[src/rtl/fetch_unit_pkg.sv]
// Shared constants, FSM encoding and the IF/DE entry type for the fetch stage.
package fetch_unit_pkg;

  localparam int          XLEN         = 32;
  localparam logic [31:0] INIT_PC_DEF  = 32'h0000_0200;
  localparam logic [31:0] NOP_INST_DEF = 32'h0000_0013;   // addi x0,x0,0

  typedef enum logic [1:0] {
    ST_IDLE = 2'd0,
    ST_REQ  = 2'd1,
    ST_WAIT = 2'd2,
    ST_DROP = 2'd3
  } fetch_state_e;

  typedef struct packed {
    logic [XLEN-1:0] inst;
    logic [XLEN-1:0] pc;
    logic            fault;
  } fetch_entry_t;

endpackage

[src/rtl/fetch_unit_if_de.sv]
// IF/DE pipeline register with a 1-entry skid buffer. Flush empties both
// stages; an entry offered together with flush lands in the cleared register.
module if_de_reg
  import fetch_unit_pkg::*;
#(
  parameter logic [31:0] NOP_INST = NOP_INST_DEF
) (
  input  logic         clk,
  input  logic         rst_n,
  input  logic         flush,
  input  logic         in_valid,
  input  fetch_entry_t in_entry,
  output logic         out_valid,
  input  logic         out_ready,
  output fetch_entry_t out_entry,
  output logic         skid_valid
);

  fetch_entry_t main_q, skid_q;
  logic         main_valid;
  logic         drain;

  // Register can take a new entry when empty or being consumed this cycle.
  assign drain = !main_valid || out_ready;

  // Skid drains ahead of any new entry so program order is preserved.
  always_ff @(posedge clk or negedge rst_n) begin
    if (!rst_n) begin
      main_valid <= 1'b0;
      main_q     <= '{inst: NOP_INST, pc: '0, fault: 1'b0};
      skid_valid <= 1'b0;
      skid_q     <= '0;
    end else if (flush) begin
      main_valid <= in_valid;
      skid_valid <= 1'b0;
      if (in_valid) main_q <= in_entry;
    end else if (drain) begin
      if (skid_valid) begin
        main_valid <= 1'b1;
        main_q     <= skid_q;
        skid_valid <= in_valid;
        if (in_valid) skid_q <= in_entry;
      end else begin
        main_valid <= in_valid;
        if (in_valid) main_q <= in_entry;
      end
    end else if (in_valid) begin
      skid_valid <= 1'b1;
      skid_q     <= in_entry;
    end
  end

  assign out_valid = main_valid;
  assign out_entry = '{inst:  main_valid ? main_q.inst : NOP_INST,
                       pc:    main_q.pc,
                       fault: main_valid & main_q.fault};

endmodule

[src/rtl/fetch_unit.sv]
// Fetch stage: owns the fetch PC, issues one imem request at a time, feeds
// IF/DE through a skid buffer and drops responses made stale by redirects.
// Optional feature macro: FETCH_MISALIGN_EN (misaligned redirect -> fetch_fault).
module fetch_unit
  import fetch_unit_pkg::*;
#(
  parameter logic [31:0] INIT_PC  = INIT_PC_DEF,
  parameter logic [31:0] NOP_INST = NOP_INST_DEF
) (
  input  logic        clk,
  input  logic        rst_n,
  input  logic        redirect_valid,
  input  logic [31:0] redirect_pc,
  output logic        imem_req_valid,
  input  logic        imem_req_ready,
  output logic [31:0] imem_req_addr,
  input  logic        imem_resp_valid,
  input  logic [31:0] imem_resp_data,
  output logic        de_valid,
  input  logic        de_ready,
  output logic [31:0] de_inst,
  output logic [31:0] de_pc,
  output logic [31:0] pc
`ifdef FETCH_MISALIGN_EN
  ,
  output logic        fetch_fault
`endif
);

  fetch_state_e state, state_n;
  logic [31:0]  pc_n, rpc;
  logic         parked, parked_n;
  logic         misalign;
  logic         wr_valid, skid_valid;
  fetch_entry_t wr_entry, de_entry;

`ifdef FETCH_MISALIGN_EN
  assign rpc      = redirect_pc;
  assign misalign = redirect_valid && (redirect_pc[1:0] != 2'b00);
`else
  logic unused_rpc_lo;
  assign rpc           = {redirect_pc[31:2], 2'b00};
  assign misalign      = 1'b0;
  assign unused_rpc_lo = ^redirect_pc[1:0];
`endif

  // State, PC and fault-park registers.
  always_ff @(posedge clk or negedge rst_n) begin
    if (!rst_n) begin
      state  <= ST_IDLE;
      pc     <= INIT_PC;
      parked <= 1'b0;
    end else begin
      state  <= state_n;
      pc     <= pc_n;
      parked <= parked_n;
    end
  end

  // Next-state, PC update and IF/DE write; redirect overrides the normal flow.
  always_comb begin
    state_n        = state;
    pc_n           = pc;
    parked_n       = parked;
    wr_valid       = 1'b0;
    wr_entry       = '{inst: imem_resp_data, pc: pc - 32'd4, fault: 1'b0};
    imem_req_valid = (state == ST_REQ) && !redirect_valid;
    unique case (state)
      ST_IDLE: if (!skid_valid && !parked) state_n = ST_REQ;
      ST_REQ: begin
        if (imem_req_valid && imem_req_ready) begin
          pc_n    = pc + 32'd4;
          state_n = ST_WAIT;
        end
      end
      ST_WAIT: begin
        if (imem_resp_valid) begin
          wr_valid = 1'b1;
          // Skid stays empty only when the response goes straight to IF/DE.
          state_n  = (!skid_valid && (!de_valid || de_ready)) ? ST_REQ : ST_IDLE;
        end
      end
      ST_DROP: if (imem_resp_valid) state_n = parked ? ST_IDLE : ST_REQ;
      default: state_n = ST_IDLE;
    endcase
    if (redirect_valid) begin
      pc_n     = rpc;
      parked_n = 1'b0;
      wr_valid = 1'b0;
      if (state == ST_WAIT || state == ST_DROP)
        state_n = imem_resp_valid ? ST_REQ : ST_DROP;
      if (misalign) begin
        // Fault entry goes straight to decode; wait out any in-flight response.
        wr_valid = 1'b1;
        wr_entry = '{inst: NOP_INST, pc: rpc, fault: 1'b1};
        parked_n = 1'b1;
        state_n  = ((state == ST_WAIT || state == ST_DROP) && !imem_resp_valid)
                   ? ST_DROP : ST_IDLE;
      end
    end
  end

  if_de_reg #(.NOP_INST(NOP_INST)) u_if_de (
    .clk        (clk),
    .rst_n      (rst_n),
    .flush      (redirect_valid),
    .in_valid   (wr_valid),
    .in_entry   (wr_entry),
    .out_valid  (de_valid),
    .out_ready  (de_ready),
    .out_entry  (de_entry),
    .skid_valid (skid_valid)
  );

  assign imem_req_addr = pc;
  assign de_inst       = de_entry.inst;
  assign de_pc         = de_entry.pc;

`ifdef FETCH_MISALIGN_EN
  assign fetch_fault = de_entry.fault;
`else
  logic unused_fault;
  assign unused_fault = de_entry.fault;
`endif

endmodule
[config.mk]
export PLATFORM = asap7
export DESIGN_NAME = fetch_unit
export DESIGN_NICKNAME = d
export VERILOG_FILES = /design/src/rtl/fetch_unit_pkg.sv /design/src/rtl/fetch_unit_if_de.sv /design/src/rtl/fetch_unit.sv
export SDC_FILE = /design/constraint.sdc
export NUM_CORES = 1
export LEC_CHECK = 0
export BUFFER_PORTS_ARGS = -buffer_cell BUFx2_ASAP7_75t_R
export CORE_ASPECT_RATIO = 0.7
export CORE_MARGIN = 2
export CORE_UTILIZATION = 40
export CORNER = TC
export CTS_CLUSTER_DIAMETER = 15
export DETAILED_ROUTE_END_ITERATION = 10
export SKIP_CTS_REPAIR_TIMING = 1
export SYNTH_ARGS = -nofsm -noshare
export SYNTH_HDL_FRONTEND = slang
export SYNTH_SLANG_ARGS = --single-unit
[constraint.sdc]
# times in ps, capacitances in fF
create_clock -name clk -period 860 [get_ports clk]
set_clock_uncertainty 20 [all_clocks]
set_input_delay 43 -clock clk [delete_from_list [all_inputs] [get_ports clk]]
set_output_delay 43 -clock clk [all_outputs]
set_load 1 [all_outputs]
; After elaboration in Yosys (flattened, before gate mapping)
; Index checks and enable logic that the tools add are counted.
[totals]
regBits = 166
input_bits = 70
output_inout_bits = 130
[classes]
add_sub_neg = 2
eq_ne = 4
mux = 30
n_bitwise = 1
reduce_logical = 15
[op_table]
columns = cell, n
row1 = two-way mux 65 bit, 7
row2 = two-way mux 32 bit, 4
row3 = "adder 32 x 3 -> 32 bit, second input constant", 1
row4 = "subtractor 32 x 3 -> 32 bit, second input constant", 1
row5 = two-way mux 2 bit, 7
row6 = two-way mux 1 bit, 11
row7 = one-hot mux 2 bit (4 select lines), 1
row8 = nonzero test 2 bit, 3
row9 = "equality test 2 bit, second input constant", 2
row10 = AND reduction 2 bit, 2
row11 = logical AND 1 bit, 3
row12 = zero test 1 bit, 3
row13 = nonzero test 3 bit, 1
row14 = "equality test 2 x 1 -> 1 bit, second input constant", 1
row15 = zero test 2 bit, 1
row16 = logical OR 1 bit, 2
row17 = "inequality test 2 x 1 -> 1 bit, second input constant", 1
row18 = inverter 1 bit, 1

; Longest topological paths before layout
; Gate-level depths: netlist of run 1.
[logic_depth]
word_depth = 8
depth_mapped = 7
depth_no_buf = 5

; Hierarchy
; From an unflattened synthesis of run 1, not the netlist that was laid out.
[unflattened]
cells_unflattened = 1106
hier_area_um2 = 144.429
[by_module_without_submodules]
columns = mod, n_inst, cells_per_inst, area_each_um2, seq_area_each_um2
row1 = if_de_reg, 1, 751, 101.608, 50.039
row2 = fetch_unit, 1, 355, 42.821, 12.131

; Worst setup path after synthesis of run 1
; Ideal clock, no wire load.
[synth_path]
path_kind = register to register
start = register pc[4] (netlist: imem_req_addr[4])
end = register pc[24] (netlist: imem_req_addr[24])
arrival_time_ps = 316.7
t_required_ps = 831.4
slack_ps = 514.6
path_stages_with_launch = 6
synth_period_minus_slack_ps = 345.4
path_cell_list = DFFASRHQNx1 > OR4x2 > OR5x2 > OR3x1 > OA211x2 > AO221x2
[synth_via]
elab_chain_cells = 4
[synth_rtl]
columns = item, line
row1 = "start, declared", fetch_unit.sv:23  ; output logic [31:0] pc
row2 = "start signal, assigned", fetch_unit.sv:55  ; pc <= pc_n;
row3 = adder 32 x 3 -> 32 bit, fetch_unit.sv:72  ; pc_n = pc + 32'd4;
row4 = two-way mux 32 bit, fetch_unit.sv:71  ; if (imem_req_valid && imem_req_ready) begin
row5 = two-way mux 32 bit, fetch_unit.sv:68  ; unique case (state)
row6 = two-way mux 32 bit, fetch_unit.sv:86  ; if (redirect_valid) begin
; No other way between the ends. The select of a mux whose other input is x is not followed.
; A chain may end at the register's enable or synchronous reset.

; Worst setup path after layout of run 1
[layout_path]
start = register u_if_de.skid_valid
end = register u_if_de.skid_q[58] in the netlist's numbering
[layout_via]
elab_chain_cells = 2
[layout_rtl]
columns = item, line
row1 = "start, declared", fetch_unit_if_de.sv:16  ; output logic skid_valid
row2 = "start signal, assigned", fetch_unit_if_de.sv:41  ; skid_valid <= in_valid;
row3 = inequality test 2 x 1 -> 1 bit (no line), n/a
row4 = AND reduction 2 bit (no line), n/a
row5 = "end signal, assigned", fetch_unit_if_de.sv:42  ; if (in_valid) skid_q <= in_entry;
row6 = "end signal, assigned", fetch_unit_if_de.sv:49  ; skid_q <= in_entry;
row7 = "end, declared", fetch_unit_if_de.sv:19  ; fetch_entry_t main_q, skid_q;
; No other way between the ends.

==> results of run 1 <==
## state kept, by name, indices dropped and copies added, names as in the netlist
register	count
imem_req_addr	30
state	2
u_if_de.main_q	32
u_if_de.out_entry	31
u_if_de.out_valid	1
u_if_de.skid_q	62
u_if_de.skid_valid	1
## layer usage
layer	vias up	track usage [%]	part of all wire, %
M7	-	0	0
M6	0	0	0.029
M5	2	2.281	4.1
M4	139	3.584	10
M3	721	14.29	44
M2	5813	19.63	41
M1	3813	-	-
## worst max-delay path by stage
stage | endpoint | cells after the start | start
after floorplan | imem_req_addr[24] | 5 | imem_req_addr[4]
after detailed placement | u_if_de.main_q[56] | 6 | redirect_valid
final | u_if_de.skid_q[58] | 5 | u_if_de.skid_valid
after CTS | u_if_de.main_q[60] | 7 | u_if_de.out_valid
after global routing | u_if_de.main_q[35] | 7 | u_if_de.out_valid
after global placement | u_if_de.main_q[57] | 6 | redirect_valid
## worst max-delay path: stages, from the launching register on
cell,delay [ps]
DFFASRHQNx1,106
OA21x2,43
NOR2x1,15
BUFx6f,39
INVx2,117
AO21x1,42
## kinds of logic (layout without fill, tap and decap cells)
| group | count (synthesis) | after routing | synth area share [%] |
|---|---|---|---|
| buffers and inverters | 302 | 530 | 13.08 |
| AO/OA/AOI/OAI | 246 | 246 | 21.27 |
| AND/OR/NAND/NOR | 235 | 235 | 16.61 |
| flip-flops | 159 | 159 | 45.68 |
| XOR/XNOR | 27 | 27 | 3.282 |
| other | 2 | 163 | 0.06631 |
## power groups by stage
stage / clock network [mW] / registers, mW / logic (mW)
after floorplan: 0 / 0.291 / 0.185
after global placement: 0 / 0.305 / 0.214
after detailed placement: 0 / 0.306 / 0.215
after CTS: 0.254 / 0.303 / 0.216
after global routing: 0.261 / 0.306 / 0.238
final: 0.253 / 0.303 / 0.223
## cell type report
cell class,instances,area (sq um)
clock inverters,8,0.6415
clock buffers,24,6.284
well taps,110,3.208
repair buffers,330,24.25
tie cells,163,7.130
flip-flops and latches,159,60.27
fillers,1764,158.1
inverters,168,7.363
multi-input cells,508,54.31
## cells in the final DEF (no fill, tap or decap), types with 5 or more instances in the layout
cell,n
AND2x2,50
AND3x1,28
AND4x1,20
AND5x1,6
AO21x1,94
AO221x1,55
AO22x1,5
AO32x1,14
AOI21x1,5
BUFx16f,16
BUFx2,325
BUFx3,6
DFFASRHQNx1,159
INVx1,167
INVx3,6
NAND2x1,7
NOR2x1,65
OA211x2,6
OA21x2,47
OA222x2,12
OR2x2,7
OR3x1,26
OR4x1,13
TIEHIx1,159
XNOR2x2,26
## stage by stage
stage	total power [mW]	instances	setup WS, ps
floorplan	0.4759	1132	514.6
global placement	0.5193	1308	400.0
detailed placement	0.5210	1308	399.4
CTS	0.7728	1340	413.7
global route	0.8055	1470	399.0
finish	0.7787	1470	399.5
==> results by group, run 1 <==
Outcome
  – Outcome: finished with violations
  – Failing checks: hold timing

Setup path
  – Setup Crit Path Kind: reg -> reg
  – CP arrival: 498 ps
  – Worst Setup Start Kind: flop
  – Crit path max fanout: 83
  – Worst reg2reg startpoint: u_if_de.skid_valid
  – Worst EP required: 897 ps
  – Internal reg-to-reg setup slack: 400 ps
  – Worst R2R End: u_if_de.skid_q[58]
  – R2r worst-path depth: 5
  – Crit. End Element: flop

Global route
  – Largest net degree at the start of global routing: 84
  – Global-route wire length before repair: 5042 microns
  – Total gr overflow: 0
  – Vias in the first global route: 8680
  – Global-route usage over all layers: 8.066%

Routing
  – First-pass DRT Iterations: 4
  – Vias: 10490
  – 1st-iter DRT viols: 294
  – M2 WL: 1429 microns
  – Routed wire length per instance: 2.354 microns
  – Routed M3 length: 1533 microns
  – DRT Wirelength: 3460 microns
  – DR vias/cell: 7.135
  – DRC: 0
  – Antenna viol nets, final: 0
  – M4 Wirelength: 353 microns

Power
  – Worst VDD drop: 0.001888 V
  – Internal power: 0.5334 mW
  – Psw: 0.2452 mW
  – Logic pwr share: 28.7%
  – Switching Fraction: 31.49%
  – Lkg Pwr: 116.8 nW
  – Pwr Density: 4764 nW/um^2
  – Reg power frac: 38.9%
  – Clock power share: 32.4%

Die
  – Total core area: 321.6 sq um
  – Die area: 493.4 sq um
  – Site Rows: 55
  – Die height: 19.20 microns
  – Starting Density: 41.03%
  – Chip width: 25.71 microns
  – Ports: 200

Min path
  – Tightest Hold Check Type: in -> async

Clocking
  – Clock Latency Late Sink: 81 ps
  – CTS tree: done
  – CTS Buf Count: 17
  – Clk sinks: 159
  – Bufs on Longest Clock Path: 2
  – H-tree Lvls: 4
  – CTS clock-pin slew for the worst setup and hold paths: 13 ps
  – Clock root cell: BUFx8

Final layout
  – Antenna diodes: 0
  – Share of cells above drive strength 1: 38.46%
  – Final instance area: 163.5 sq um
  – Final Util: 50.83%
  – Fin nets: 1417
  – Synthesis-to-finish area growth: 23.89%

Timing
  – Hold slack: -3.758 ps
  – Fin crit period: 460.5 ps
  – Highest Clock Rate: 2.172 GHz
  – Final slew viol count: 0
  – Slew headroom: 34.24%
  – # setup viols final: 0
  – Fin Setup TNS: 0 ps
  – Period utilization: 53.54%
  – Worst-margin pin slew: 210.4 ps
  – Final hold viol count: 2
  – RSZ-0062 raised after global routing: no

Logic synthesis
  – Commonest cells in the netlist: INVx1 (168), DFFASRHQNx1 (159), BUFx2 (130), AO21x1 (94), NOR2x1 (65)
  – Syn avg cell area: 0.1359 sq um
  – Post-Synthesis Cell Area: 131.9 sq um
  – Most common cell in the netlist: INVx1
  – Ys Warns: 1
  – #FFs+latches synth: 159
  – Seq/Total Area, Yosys: 45.68%
  – Top cell type's share of synthesized area: 45.68%
  – Syn Inst Count: 971
  – Synth top area cells: DFFASRHQNx1 (46%), BUFx2 (7.2%), AO21x1 (6.2%), AO221x1 (6.1%), INVx1 (5.6%)
  – Synth area leader: DFFASRHQNx1
  – Yosys cell types: 41
  – Fraction of registers with async set or reset after synthesis: 100.0%
  – Top_reg_cell synth: DFFASRHQNx1

Place
  – DP Area: 147.1 sq um
  – Dpl hpwl: 2349 microns
  – Count of buffers from port buffering: 193
  – Final RePlAce weighted congestion: 0.5467

Flow run
  – Maxcap violations: 0
Power figures use the tool's default switching activity.
==> run 2: changes to the inputs <==
==> constraint.sdc (replaced) <==
# times in ps, capacitances in fF
create_clock -name clk -period 420 [get_ports clk]
set_clock_uncertainty 20 [all_clocks]
set_input_delay 21 -clock clk [delete_from_list [all_inputs] [get_ports clk]]
set_output_delay 21 -clock clk [all_outputs]
set_load 1 [all_outputs]
==> run 2 against run 1 <==
The flow now finishes without violations. Non-clock buffer count increased by 136. Combinational power increased by 130%. Highest routed layer is now M5. Via count increased by 5.9%.
==> results by group, run 2 (synthesis results as in run 1) <==
Setup path
  – CP arrival: 448 ps
  – Crit. End Element: flop
  – Setup Crit Path Kind: reg -> reg
  – Worst EP required: 473 ps
  – Crit path max fanout: 16
  – Worst Setup Start Kind: flop

Flow run
  – Maxcap violations: 0

Clocking
  – Clock Latency Late Sink: 81 ps
  – Bufs on Longest Clock Path: 2
  – CTS tree: done
  – CTS clock-pin slew for the worst setup and hold paths: 15 ps
  – Clk sinks: 159
  – Clock root cell: BUFx8
  – CTS Buf Count: 17
  – H-tree Lvls: 4

Routing
  – M4 Wirelength: 431 microns
  – Vias: 11100
  – 1st-iter DRT viols: 258
  – Top Layer Used: M5
  – DRT Wirelength: 3592 microns
  – Routed M3 length: 1588 microns
  – DR vias/cell: 6.914
  – M2 WL: 1420 microns
  – Routed wire length per instance: 2.237 microns
  – Antenna viol nets, final: 0
  – DRC: 0
  – First-pass DRT Iterations: 4

Die
  – Die area: 493.4 sq um
  – Chip width: 25.71 microns
  – Ports: 200
  – Total core area: 321.6 sq um
  – Starting Density: 41.03%
  – Die height: 19.20 microns
  – Site Rows: 55

Timing
  – Slew headroom: 41.99%
  – # setup viols final: 0
  – Period utilization: 94.04%
  – Final hold viol count: 0
  – Fin crit period: 395.0 ps
  – Highest Clock Rate: 2.532 GHz
  – Hold slack: 1.583 ps
  – Fin Setup TNS: 0 ps
  – Worst-margin pin slew: 185.6 ps
  – Final slew viol count: 0
  – RSZ-0062 raised after global routing: no

Final layout
  – Share of cells above drive strength 1: 44.05%
  – Fin nets: 1553
  – Largest Register: u_if_de.skid_q
  – Most frequent cells in the layout: BUFx2 (434), INVx1 (167), DFFASRHQNx1 (159), TIEHIx1 (159), AO21x1 (94)
  – Commonest non-fill, non-tap cell in the layout: BUFx2
  – Finished Layout Cells: 1606
  – Max reg flops: 62
  – Synthesis-to-finish area growth: 32.04%
  – Antenna diodes: 0

Global route
  – Vias in the first global route: 8661
  – Global-route wire length before repair: 5104 microns
  – Global-route usage over all layers: 8.160%
  – Largest net degree at the start of global routing: 51
  – Total gr overflow: 0

Power
  – Lkg Pwr: 130.6 nW
  – Pwr Total: 1.629 mW
  – Pwr Density: 9349 nW/um^2
  – Worst VDD drop: 0.005321 V

Place
  – Dpl hpwl: 2441 microns
  – Placed insts: 1332
  – Final RePlAce weighted congestion: 0.5715
  – Count of buffers from port buffering: 193

Outcome
  – Outcome: complete, no violations

Min path
  – Tightest Hold Check Type: in -> reg
run 2: per-stage QoR:
| stage | cell area, sq um | utilization, % | worst slack, ps |
|---|---|---|---|
| CTS | 156.6 | 48.69 | 45.14 |
| global route | 174.2 | 54.17 | 13.14 |
| floorplan | 139.0 | - | 74.63 |
| detailed placement | 149.4 | 46.46 | 51.08 |
| finish | 174.2 | 54.17 | 25.02 |
| global placement | 149.4 | 46.46 | 52.92 |
run 2: path summary, 6_finish.rpt:
path,from,end,slack [ps],cells past startpoint
min reg2reg,u_if_de.skid_q[4],u_if_de.skid_q[4],37,1
max reg2reg,imem_req_addr[10],imem_req_addr[20],25,6
min,redirect_pc[27],imem_req_addr[27],2,5
max in group asynchronous,rst_n,imem_req_addr[9],249,5
max,imem_req_addr[10],imem_req_addr[20],25,6
min in group asynchronous,rst_n,imem_req_addr[28],4,5
run 2: final cells by class:
cell class              count  area [sq um]
multi-input cells         508         54.31
clock buffers              19         5.715
flip-flops and latches    159         60.27
tie cells                 163         7.130
fillers                  1750         147.4
well taps                 110         3.208
repair buffers            466         34.74
clock inverters            13         1.458
inverters                 168         7.363
run 2: report_power, final:
group | internal, mW | switching (mW)
Clock | 0.305 | 0.217
Sequential | 0.528 | 0.0754
Combinational | 0.269 | 0.235
Total | 1.10 | 0.527
run 2: critical path, stage by stage, from the launching register on:
cell and delay [ps]:
DFFASRHQNx1 94, OR4x1 49, OR3x1 72, OR4x1 62
OA211x2 37, AO221x1 31, BUFx2 19
run 2: metal layers:
metal | vias up | global-route usage (%)
M3 | 789 | 14.13
M4 | 144 | 3.414
M5 | 0 | 2.557
M1 | 4085 | -
M2 | 6086 | 20.23
M6 | 0 | 0
M7 | - | 0
==> run 3: changes to the inputs <==
==> constraint.sdc (replaced) <==
# times in ps, capacitances in fF
create_clock -name clk -period 370 [get_ports clk]
set_clock_uncertainty 20 [all_clocks]
set_input_delay 18.5 -clock clk [delete_from_list [all_inputs] [get_ports clk]]
set_output_delay 18.5 -clock clk [all_outputs]
set_load 1 [all_outputs]
==> run 3 against run 2 <==
Clock power up 10%. Critical path depth fell by 1. Maximum frequency rose by 9.8%. Routed wire length grew 2.0%. Sequential power is 13% higher. Non-clock buffer count increased by 53. Critical endpoint is now u_if_de.out_entry[29].
==> results by group, run 3 (synthesis results as in run 1) <==
Timing
  – RSZ-0062 raised after global routing: no
  – Final hold viol count: 0
  – Smallest setup slack after layout: 10.36 ps
  – Fin crit period: 359.6 ps
  – Highest Clock Rate: 2.781 GHz
  – Hold slack: 4.508 ps
  – Fin Setup TNS: 0 ps
  – Slew headroom: 55.77%
  – Final slew viol count: 0
  – Worst-margin pin slew: 141.5 ps
  – # setup viols final: 0
  – Period utilization: 97.20%

Final layout
  – Commonest non-fill, non-tap cell in the layout: BUFx2
  – Antenna diodes: 0
  – Largest Register: u_if_de.skid_q
  – Share of cells above drive strength 1: 46.03%
  – Synthesis-to-finish area growth: 35.01%
  – Fin nets: 1606
  – Most frequent cells in the layout: BUFx2 (465), INVx1 (167), DFFASRHQNx1 (159), TIEHIx1 (159), AO21x1 (94)
  – Finished Layout Cells: 1659
  – Max reg flops: 62
  – Final Util: 55.39%
  – Final instance area: 178.1 sq um

Global route
  – Largest net degree at the start of global routing: 64
  – Global-route usage over all layers: 8.236%
  – Total gr overflow: 0
  – Global-route wire length before repair: 5128 microns
  – Vias in the first global route: 8896

Routing
  – Routed M3 length: 1624 microns
  – DRT Wirelength: 3663 microns
  – Antenna viol nets, final: 0
  – 1st-iter DRT viols: 344
  – DR vias/cell: 6.820
  – Routed wire length per instance: 2.208 microns
  – First-pass DRT Iterations: 4
  – DRC: 0
  – M4 Wirelength: 412 microns
  – M2 WL: 1463 microns
  – Vias: 11310

Power
  – Logic pwr share: 32.3%
  – Pwr Total: 1.855 mW
  – Reg power frac: 36.7%
  – Pwr Density: 10410 nW/um^2
  – Clock power share: 31.0%
  – Psw: 0.6043 mW
  – Lkg Pwr: 136.1 nW
  – Internal power: 1.251 mW
  – Switching Fraction: 32.57%
  – Worst VDD drop: 0.005066 V

Setup path
  – Setup Crit Path Kind: reg -> reg
  – Worst Setup Start Kind: flop
  – R2r worst-path depth: 5
  – Internal reg-to-reg setup slack: 10 ps
  – Worst EP required: 407 ps
  – Crit. End Element: flop
  – Worst reg2reg startpoint: imem_req_addr[3]
  – Crit path max fanout: 8
  – Worst R2R End: u_if_de.out_entry[29]
  – CP arrival: 397 ps

Place
  – Dpl hpwl: 2497 microns
  – Final RePlAce weighted congestion: 0.5642
  – Dpl ws: 14.98 ps
  – DP Area: 151.1 sq um
  – Placed insts: 1351
  – Count of buffers from port buffering: 193

Clocking
  – CTS clock-pin slew for the worst setup and hold paths: 14 ps
  – CTS Buf Count: 17
  – CTS tree: done
  – H-tree Lvls: 4
  – Clk sinks: 159
  – Clock Latency Late Sink: 88 ps
  – Clock root cell: BUFx8
  – Bufs on Longest Clock Path: 2

Min path
  – Hold path depth: 6
  – Worst Hold End: imem_req_addr[8]
  – Tightest Hold Check Type: in -> reg
  – Min-delay src: redirect_pc[8]

Die
  – Total core area: 321.6 sq um
  – Site Rows: 55
  – Ports: 200
  – Die height: 19.20 microns
  – Die area: 493.4 sq um
  – Starting Density: 41.03%
  – Chip width: 25.71 microns

Outcome
  – Outcome: complete, no violations

Flow run
  – Maxcap violations: 0
-- run 3: cell types whose count changed in the layout (fill, tap and decap cells not counted), sizes merged --
cell,change
BUF,+52
CKINVDC,-1
INV,+2
-- run 3: final cells by class --
cell class                 instances  area (sq um)
sequential                       159         60.27
fill                            1760         143.4
tap                              110         3.208
inverter                         168         7.363
clock buffer                      18         5.380
tie                              163         7.130
clock inverter                    14         1.356
timing repair buffer             519         39.09
multi-input combinational        508         54.33
-- run 3: power groups by stage --
stage | sequential [mW] | combinational, mW | clock, mW
finish | 0.681 | 0.599 | 0.574
global route | 0.689 | 0.638 | 0.596
CTS | 0.681 | 0.548 | 0.579
detailed placement | 0.690 | 0.546 | 0
global placement | 0.688 | 0.543 | 0
floorplan | 0.675 | 0.431 | 0
-- run 3: how the worst max path moves through the flow --
| stage | start | to | slack [ps] | cells past startpoint |
|---|---|---|---|---|
| 2_1_floorplan | imem_req_addr[4] | imem_req_addr[24] | 25 | 5 |
| 3_3_place_gp | imem_req_addr[3] | imem_req_addr[28] | 17 | 6 |
| 3_5_place_dp | imem_req_addr[3] | imem_req_addr[28] | 15 | 6 |
| 4_1_cts | imem_req_addr[3] | imem_req_addr[31] | 9 | 6 |
| 5_1_grt | imem_req_addr[3] | u_if_de.out_entry[29] | 2 | 5 |
| 6_report | imem_req_addr[3] | u_if_de.out_entry[29] | 10 | 5 |
-- run 3: worst max-delay path, cell delays in order (launching register included) --
cell	delay, ps
DFFASRHQNx1	77
AND5x2	56
AND5x1	63
AND5x1	49
XNOR2x2	28
OA222x2	33
-- run 3: per-layer routing --
layer / global-route usage [%] / up-vias / part of all wire [%]
M1: - / 4191 / -
M2: 20.30 / 6178 / 40
M3: 13.72 / 788 / 44
M4: 3.468 / 153 / 11
M5: 3.425 / 2 / 4.4
M6: 0 / 2 / 0
M7: 0 / - / 0
